File: config.mk
export PLATFORM = ihp-sg13g2
export DESIGN_NAME = dict_value_decompressor
export DESIGN_NICKNAME = d
export VERILOG_FILES = /design/src/rtl/dict_value_decompressor.sv
export SDC_FILE = /design/constraint.sdc
export NUM_CORES = 1
export LEC_CHECK = 0
export ABC_CLOCK_PERIOD_IN_PS = 9100
export BUFFER_PORTS_ARGS = -buffer_cell sg13g2_buf_2
export CAP_MARGIN = 20
export CORE_MARGIN = 25
export CORE_UTILIZATION = 30
export DETAILED_ROUTE_END_ITERATION = 10
export REMOVE_ABC_BUFFERS = 1
export SYNTH_ARGS = -nofsm -noshare
export SYNTH_HDL_FRONTEND = slang
export SYNTH_SLANG_ARGS = --single-unit
File: constraint.sdc
create_clock -name clk -period 9.1 [get_ports clk]
set_input_delay 0.455 -clock clk [delete_from_list [all_inputs] [get_ports clk]]
set_output_delay 0.455 -clock clk [all_outputs]
set_load 0.01 [all_outputs]
File: src/rtl/dict_value_decompressor.sv
`default_nettype none
// ============================================================================
// Module   : dict_value_decompressor
// Brief    : Rebuilds a serial bitstream from a frame of packed codebook
//            indices. Each index selects a CHUNK_SIZE-bit codeword from a
//            programmable codebook; codewords are emitted MSB first, one bit
//            per clock, with a frame_done pulse on the final bit.
// Revision : 1.0 - initial release
// ============================================================================
module dict_value_decompressor #(
    parameter int CHUNK_SIZE    = 8,
    parameter int CODEBOOK_SIZE = 16,
    parameter int INDEX_BITS    = $clog2(CODEBOOK_SIZE),
    parameter int NUM_CHUNKS    = 16
) (
    input  logic                           clk,
    input  logic                           rst,
    input  logic                           cb_wr_en,
    input  logic [INDEX_BITS-1:0]          cb_wr_addr,
    input  logic [CHUNK_SIZE-1:0]          cb_wr_data,
    input  logic [NUM_CHUNKS*INDEX_BITS-1:0] compressed_in,
    input  logic                           compressed_valid,
    output logic                           in_ready,
    output logic                           data_out,
    output logic                           data_out_valid,
    output logic                           frame_done
);

    localparam int c_CHUNK_W = (NUM_CHUNKS > 1) ? $clog2(NUM_CHUNKS) : 1;
    localparam int c_BIT_W   = (CHUNK_SIZE > 1) ? $clog2(CHUNK_SIZE) : 1;
    localparam logic [c_CHUNK_W-1:0] c_LAST_CHUNK = c_CHUNK_W'(NUM_CHUNKS - 1);
    localparam logic [c_BIT_W-1:0]   c_LAST_BIT   = c_BIT_W'(CHUNK_SIZE - 1);

    typedef enum logic [0:0] {
        S_IDLE = 1'b0,
        S_EMIT = 1'b1
    } state_t;

    state_t                          r_state;
    state_t                          w_state_next;

    logic [CHUNK_SIZE-1:0]           r_codebook [CODEBOOK_SIZE];
    logic [NUM_CHUNKS*INDEX_BITS-1:0] r_idx;
    logic                            r_valid_prev;
    logic [c_CHUNK_W-1:0]            r_chunk_cnt;
    logic [c_BIT_W-1:0]              r_bit_cnt;
    logic                            r_data_out;
    logic                            r_data_out_valid;
    logic                            r_frame_done;

    logic [c_CHUNK_W-1:0]            w_chunk_next;
    logic [c_BIT_W-1:0]              w_bit_next;
    logic                            w_data_out_next;
    logic                            w_valid_next;
    logic                            w_done_next;

    logic                            w_accept;
    logic                            w_last_bit;
    logic                            w_last_chunk;
    logic [c_CHUNK_W-1:0]            w_nchunk;
    logic [c_BIT_W-1:0]              w_nbit;
    logic                            w_next_is_last;
    logic [INDEX_BITS-1:0]           w_idx_arr [NUM_CHUNKS];
    logic [INDEX_BITS-1:0]           w_lk_idx;
    logic [c_BIT_W-1:0]              w_lk_bitsel;
    logic [CHUNK_SIZE-1:0]           w_word;
    logic                            w_lk_bit;
    logic                            w_wr_ok;
    logic                            w_rd_ok;

    // Chunk 0 sits in the most significant INDEX_BITS of the packed vector.
    genvar gi;
    generate
        for (gi = 0; gi < NUM_CHUNKS; gi++) begin : g_unpack
            assign w_idx_arr[gi] = r_idx[(NUM_CHUNKS-1-gi)*INDEX_BITS +: INDEX_BITS];
        end
    endgenerate

    // Out-of-range addresses only exist when the codebook is not a power of two.
    generate
        if (CODEBOOK_SIZE == (1 << INDEX_BITS)) begin : g_pow2
            assign w_wr_ok = 1'b1;
            assign w_rd_ok = 1'b1;
        end else begin : g_npow2
            assign w_wr_ok = ({1'b0, cb_wr_addr} < (INDEX_BITS+1)'(CODEBOOK_SIZE));
            assign w_rd_ok = ({1'b0, w_lk_idx}   < (INDEX_BITS+1)'(CODEBOOK_SIZE));
        end
    endgenerate

    assign w_accept       = (r_state == S_IDLE) && compressed_valid && !r_valid_prev;
    assign w_last_bit     = (r_bit_cnt == c_LAST_BIT);
    assign w_last_chunk   = (r_chunk_cnt == c_LAST_CHUNK);
    assign w_nbit         = w_last_bit ? '0 : r_bit_cnt + 1'b1;
    assign w_nchunk       = w_last_bit ? r_chunk_cnt + 1'b1 : r_chunk_cnt;
    assign w_next_is_last = (w_nchunk == c_LAST_CHUNK) && (w_nbit == c_LAST_BIT);

    // The bit to be shown next cycle is looked up now, so outputs stay
    // registered while the first bit still lands right after the accept cycle.
    assign w_lk_idx    = (r_state == S_IDLE) ? compressed_in[NUM_CHUNKS*INDEX_BITS-1 -: INDEX_BITS]
                                             : w_idx_arr[w_nchunk];
    assign w_lk_bitsel = (r_state == S_IDLE) ? c_LAST_BIT : (c_LAST_BIT - w_nbit);

    // A same-cycle write to the entry being read is forwarded so a write is
    // seen by the very next emitted bit.
    assign w_word   = !w_rd_ok ? '0 :
                      (cb_wr_en && w_wr_ok && (cb_wr_addr == w_lk_idx)) ? cb_wr_data
                                                                        : r_codebook[w_lk_idx];
    assign w_lk_bit = w_word[w_lk_bitsel];

    assign in_ready       = (r_state == S_IDLE);
    assign data_out       = r_data_out;
    assign data_out_valid = r_data_out_valid;
    assign frame_done     = r_frame_done;

    // State register.
    always_ff @(posedge clk or posedge rst) begin
        if (rst) begin
            r_state <= S_IDLE;
        end else begin
            r_state <= w_state_next;
        end
    end

    // Next-state and next-output decode.
    always_comb begin
        w_state_next    = r_state;
        w_chunk_next    = r_chunk_cnt;
        w_bit_next      = r_bit_cnt;
        w_data_out_next = 1'b0;
        w_valid_next    = 1'b0;
        w_done_next     = 1'b0;
        case (r_state)
            S_IDLE: begin
                if (w_accept) begin
                    w_state_next    = S_EMIT;
                    w_chunk_next    = '0;
                    w_bit_next      = '0;
                    w_data_out_next = w_lk_bit;
                    w_valid_next    = 1'b1;
                end
            end
            S_EMIT: begin
                if (w_last_bit && w_last_chunk) begin
                    w_state_next = S_IDLE;
                end else begin
                    w_chunk_next    = w_nchunk;
                    w_bit_next      = w_nbit;
                    w_data_out_next = w_lk_bit;
                    w_valid_next    = 1'b1;
                    w_done_next     = w_next_is_last;
                end
            end
            default: begin
                w_state_next = S_IDLE;
            end
        endcase
    end

    // Counters, registered outputs, index capture and valid edge tracking.
    always_ff @(posedge clk or posedge rst) begin
        if (rst) begin
            r_idx            <= '0;
            r_valid_prev     <= 1'b0;
            r_chunk_cnt      <= '0;
            r_bit_cnt        <= '0;
            r_data_out       <= 1'b0;
            r_data_out_valid <= 1'b0;
            r_frame_done     <= 1'b0;
        end else begin
            r_valid_prev     <= compressed_valid;
            r_chunk_cnt      <= w_chunk_next;
            r_bit_cnt        <= w_bit_next;
            r_data_out       <= w_data_out_next;
            r_data_out_valid <= w_valid_next;
            r_frame_done     <= w_done_next;
            if (w_accept) begin
                r_idx <= compressed_in;
            end
        end
    end

    // Codebook register file, writable in any state.
    always_ff @(posedge clk or posedge rst) begin
        if (rst) begin
            for (int i = 0; i < CODEBOOK_SIZE; i++) begin
                r_codebook[i] <= '0;
            end
        end else if (cb_wr_en && w_wr_ok) begin
            r_codebook[cb_wr_addr] <= cb_wr_data;
        end
    end

endmodule
`default_nettype wire

==> reports/metrics.yaml, run 1 <==
synthesis:
  yosys.area_share.simple: 0.0705
  synth_top_area_share: 0.539
  synth_comb_area_leader: "multiplexers"
  ys_ff_latch: 203
  netlist_top_cells_count: "205 x mux2_1, 203 x dfrbpq_1, 49 x buf_1"
  syn_area_per_cell_um2: 23.7
  syn_area_um2: 18500
  synth-main-ff-cell: "dfrbpq_1"
  yosysMostFrequentCell: "mux2_1"
  synth_cell_type_count: 35
  synthCells: 780
  yosys.area.top_type: "dfrbpq_1"
  synth_compound_area_frac: 0.0399
  synthMuxAreaShare: 0.285
  ys.warnings.count: 1
  synth_xor_area_frac: 0.00786
  ys_seq_area_frac: 0.539
  synth_area_leaders: "dfrbpq_1 54%, mux2_1 20%, mux4_1 8.3%"
route:
  wl_metal3_um: 17300
  drtAntennaViolNets: 0
  avgRoutedWirePerCell_um: 39.5
  routed-via-count: 6487
  dr_wl_metal4_um: 653
  drc: 0
  dr.pass1.iters: 5
  drtIter0Drc: 450
  vias_per_cell: 7.13
  metal2Wirelength_um: 18000
  wirelength_um: 35900
run_status:
  outcome: "complete, no violations"
timing:
  fmax_mhz: 270
  rsz0062_at_grt: "false"
  min_period_ns: 3.70
  report.final.slew_viol_count: 0
  drv_fanout: 0
  worst_pin_slew_ns: 1.05
  fin_ws_ns: 5.40
  setup_viol: 0
  fin_crit_sh: 0.406
  hold_viol: 0
  setup-tns-final_ns: 0
  maxSlewHeadroom: 0.582
  skew_ns: 0.00727
final_layout:
  drive_above_1_share: 0.134
  areaGrowthSynthToFinish_pct: 10.4
  post-route-cell-area_um2: 20400
  fillers: 3731
  final_nets: 989
  num_antenna_cells: 0
clock_network:
  cts_setup_buffers: 0
  clk_path_buf_depth: 3
  htreeDepth: 2
  clock-sinks: 203
  hold_buffers: 0
  cts_resized: 0
  insertion_delay_ns: 0.30
  clkTransAtPathRegs_ns: 0.03
  cts_tree: "built"
  root_buffer: "buf_8"
  numCtsBuffers: 31
placement:
  portBuffers: 83
  dpl-instance-area_um2: 19000
  place_worst_setup_slack_ns: 5.42
  dp_hpwl_um: 27000
  place_congestion: 0.528
die:
  dieArea_um2: 88800
  num_rows: 65
  coreArea_um2: 60700
  die_x_um: 298
  nWellTaps: 0
  initial_utilization: 0.304
  ios: 84
  die_h_um: 298
power:
  power_mw: 2.41
  leakage_nw: 2670
  worst_ir_drop_vdd_mv: 1.63
  power.density_nw_per_um2: 118
worst_setup_path:
  end_kind: "register"
  cp_cell_sequence: "nand4_1, buf_1, mux2_2, buf_1, a221oi_1, a21oi_1, or4_1, nand4_1, buf_1, buf_1, buf_1, mux4_1, mux2_1, mux4_1, a221oi_1, a221oi_1"
  cp.arrival_ns: 3.86
  worst_ep_required_time_ns: 9.26
  crit_path_max_incr_delay_ns: 0.50
  path_class: "register to register"
  regToRegStartpoint: "r_bit_cnt[2]$_DFFE_PP0P_"
  cp_common_cell: "buf_1"
  startpoint: "r_bit_cnt[2]$_DFFE_PP0P_"
  cp-start-kind: "register"
  cp.buffers_inverters: 5
  crit_fanout: 8
  path_delay_family: "buffers and inverters"
  critPathSlowestCell: "nand4_1"
  r2r_setup_slack_ns: 5.40
grt:
  grt_max_degree: 9
  track_usage: 0.0527
  first_global_vias: 7122
  grt_antenna_before_repair: 0
  grt_pass1_wl_um: 53900
  grt_remaining_overflow: 0
flow_run:
  maxCapViolCount: 0
worst_hold_path:
  min_from: "compressed_valid"
  hold_path_class: "input pin to register"
[logic make-up after synthesis]
family,count (synthesis)
and+or+nand+nor,143
AOI/OAI and AO/OA,73
buffers and inverters,105
xor gates and xnor gates,10
muxes,246
DFF,203
[worst paths after layout]
check                           cells past startpoint                      to
worst max-delay path                               16      data_out$_DFF_PP0_
worst min-delay path                                1  r_valid_prev$_DFF_PP0_
worst max register to register                     16      data_out$_DFF_PP0_
worst min register to register                      2   r_idx[27]$_DFFE_PP0P_
max in group asynchronous                           8   r_idx[17]$_DFFE_PP0P_
min in group asynchronous                           2   r_idx[26]$_DFFE_PP0P_
[cell type report]
class,count,area (um2),area share
clock buffer,34,1430,0.0703
inverter,26,143,0.00703
multi-input combinational,472,7450,0.365
sequential,203,9940,0.488
timing repair buffer,175,1420,0.0697
[per-stage QoR]
stage | instances | util | hold slack, ns
after CTS | 910 | 0.336 | 0.228
after detailed placement | 876 | 0.312 | 0.306
after floorplan | 701 | - | 0.279
final | 910 | 0.336 | 0.253
after global placement | 876 | 0.312 | 0.301
after global routing | 910 | 0.336 | 0.221
[power breakdown]
| part | switching (mW) | internal (mW) |
|---|---|---|
| sequential | 0.0514 | 1.38 |
| combinational | 0.0752 | 0.138 |
| clock | 0.263 | 0.500 |
| total | 0.389 | 2.02 |
[per-layer routing]
metal	GRT usage	up-vias	part of all wire
Metal2	0.123	3105	0.50
Metal5	0	-	0
Metal4	0	0	0.018
Metal1	-	3261	-
Metal3	0.0903	121	0.48
[placed cells by master (no fill, tap or decap), drive strengths merged, types with 3 or more instances in the layout]
cell,count
or2,3
nor2b,8
nor4,3
nand3,10
inv,26
a21oi,16
o21ai,37
nand2b,13
dfrbpq,203
nand4,6
nand3b,13
a22oi,10
buf,209
nand2,31
nor3,17
xnor2,7
nor2,28
or4,3
and2,5
mux2,206
xor2,3
mux4,40
a221oi,8
[state kept, by name, summed over array words and instances (netlist names)]
register      cells
r_chunk_cnt       4
frame_done        1
r_codebook      128
data_out          1
r_state           1
r_valid_prev      1
r_idx            64
r_bit_cnt         3
Note: power is estimated with default switching activity, not from simulation.
==> inputs of run 2 (changes only) <==
- ABC_CLOCK_PERIOD_IN_PS: 9100 -> 3800
- clock period: 9.1 -> 3.8 ns (I/O delays scaled with it)
==> reports/metrics.yaml, run 2 (synthesized netlist as in run 1, its figures left out) <==
worst_setup_path:
  path_class: "register to register"
  cp.arrival_ns: 3.44
  critPathSlowestCell: "nand4_1"
  worst_ep_required_time_ns: 3.96
  cp-start-kind: "register"
  cp_cell_sequence: "buf_1, nand4_1, mux2_2, buf_1, a22oi_1, a21oi_1, or4_1, nand4_1, buf_2, buf_1, mux4_1, mux4_1, mux4_1, nand2b_2, a221oi_1"
  crit_path_max_incr_delay_ns: 0.46
  crit_fanout: 8
  end_kind: "register"
route:
  dr.pass1.iters: 4
  drtAntennaViolNets: 0
  wirelength_um: 36200
  avgRoutedWirePerCell_um: 39.6
  routed-via-count: 6484
  vias_per_cell: 7.10
  drtIter0Drc: 317
  drc: 0
power:
  power.internal_mw: 4.84
  power.density_nw_per_um2: 282
  worst_ir_drop_vdd_mv: 2.61
  leakage_nw: 2670
  power_frac_seq: 0.596
  combPwrFrac: 0.089
  p_clk_frac: 0.315
  switching_share: 0.161
  power.switching_uw: 928
grt:
  first_global_vias: 7040
  grt_antenna_before_repair: 0
  grt_pass1_wl_um: 53700
  grt.busiest_layer: "Metal2"
  use_metal4: 0.00120
  track_usage: 0.0526
  grt.metal2_usage: 0.123
  grt_max_degree: 9
  grt_use_metal3: 0.0890
  grt_remaining_overflow: 0
final_layout:
  final_cells: 913
  final_common_cell: "mux2_1"
  regMostFlops: "r_codebook"
  areaGrowthSynthToFinish_pct: 10.8
  layout.cells.most_common_list: "205 x mux2_1, 203 x dfrbpq_1, 89 x buf_2"
  drive_above_1_share: 0.142
  final_nets: 992
  num_antenna_cells: 0
  reg_top3: "r_codebook (128), r_idx (64), r_chunk_cnt (4)"
  largest_reg_flops: 128
timing:
  skew_ns: 0.00806
  setup_viol: 0
  hold_viol: 0
  maxSlewHeadroom: 0.597
  fin_crit_sh: 0.864
  rsz0062_at_grt: "false"
  drv_fanout: 0
  fmax_mhz: 304
  fin_ws_ns: 0.515
  min_period_ns: 3.28
  worst_pin_slew_ns: 1.01
  report.final.slew_viol_count: 0
clock_network:
  clock-sinks: 203
  clk_path_buf_depth: 3
  clkTransAtPathRegs_ns: 0.03
  numCtsBuffers: 31
  root_buffer: "buf_8"
  cts_tree: "built"
  htreeDepth: 2
  cts_resized: 0
  insertion_delay_ns: 0.31
die:
  coreArea_um2: 60700
  num_rows: 65
  nWellTaps: 0
  die_x_um: 298
  dieArea_um2: 88800
  ios: 84
  initial_utilization: 0.304
  die_h_um: 298
worst_hold_path:
  hold_path_class: "input pin to register"
placement:
  dp_hpwl_um: 27400
  place_congestion: 0.530
  place_worst_setup_slack_ns: 0.589
  numPlacedInstances: 878
  portBuffers: 83
run_status:
  outcome: "complete, no violations"
flow_run:
  maxCapViolCount: 0
run 2: cell types whose count changed in the layout (fill, tap and decap cells not counted), sizes merged:
cell	delta
buf	+2
dlygate4sd3	+1
run 2: worst max-delay path: cells and delay by family, from the launching register on:
family,cells,cell delay (ns)
simple gates,4,1.06
flops,1,0.20
mux,4,0.80
compound gates,3,0.32
buf+inv,4,0.76
run 2: power by group through the flow:
stage / combinational [mW] / sequential [mW] / clock (mW)
4_1_cts: 0.513 / 3.44 / 1.83
2_1_floorplan: 0.410 / 3.44 / 0
5_1_grt: 0.550 / 3.46 / 1.91
6_report: 0.512 / 3.44 / 1.82
3_5_place_dp: 0.506 / 3.46 / 0
3_3_place_gp: 0.497 / 3.46 / 0
run 2: layout make-up:
cell class / instances / area, um2
timing repair buffer: 178 / 1490
fill: 3734 / 40300
sequential: 203 / 9940
clock buffer: 34 / 1430
inverter: 26 / 143
multi-input combinational: 472 / 7450
run 2: path summary, 6_finish.rpt:
kind	startpoint	to	slack, ns	depth (start not counted)
min reg2reg	r_idx[27]$_DFFE_PP0P_	r_idx[27]$_DFFE_PP0P_	0.31	2
max in group asynchronous	rst	r_codebook[71]$_DFFE_PP0P_	2.47	7
max	r_chunk_cnt[0]$_DFFE_PP0P_	data_out$_DFF_PP0_	0.52	15
max reg2reg	r_chunk_cnt[0]$_DFFE_PP0P_	data_out$_DFF_PP0_	0.52	15
min in group asynchronous	rst	r_idx[13]$_DFFE_PP0P_	0.35	3
min	compressed_in[31]	r_idx[31]$_DFFE_PP0P_	0.06	3
run 2: what timing repair did:
action                                 in CTS  in global routing
endpoints found under the hold margin       1                  0
setup buffers                               0                  0
hold buffers                                1                  0
run 2: through the flow:
stage               hold WS [ns]  area [um2]  TNS [ns]  power [mW]   util
floorplan                  0.222       17500     -7.86        3.85      -
global placement           0.300       19000         0        3.96  0.313
detailed placement         0.299       19000         0        3.97  0.313
CTS                       0.0346       20500         0        5.78  0.337
global route              0.0295       20500         0        5.92  0.337
finish                    0.0562       20500         0        5.77  0.337
run 2: per-layer routing:
metal   vias up  wire length (um)  share of wire
Metal4        2               805          0.022
Metal2     3116             18100           0.50
Metal5        -                 7        0.00019
Metal3       93             17200           0.48
Metal1     3273                 -              -
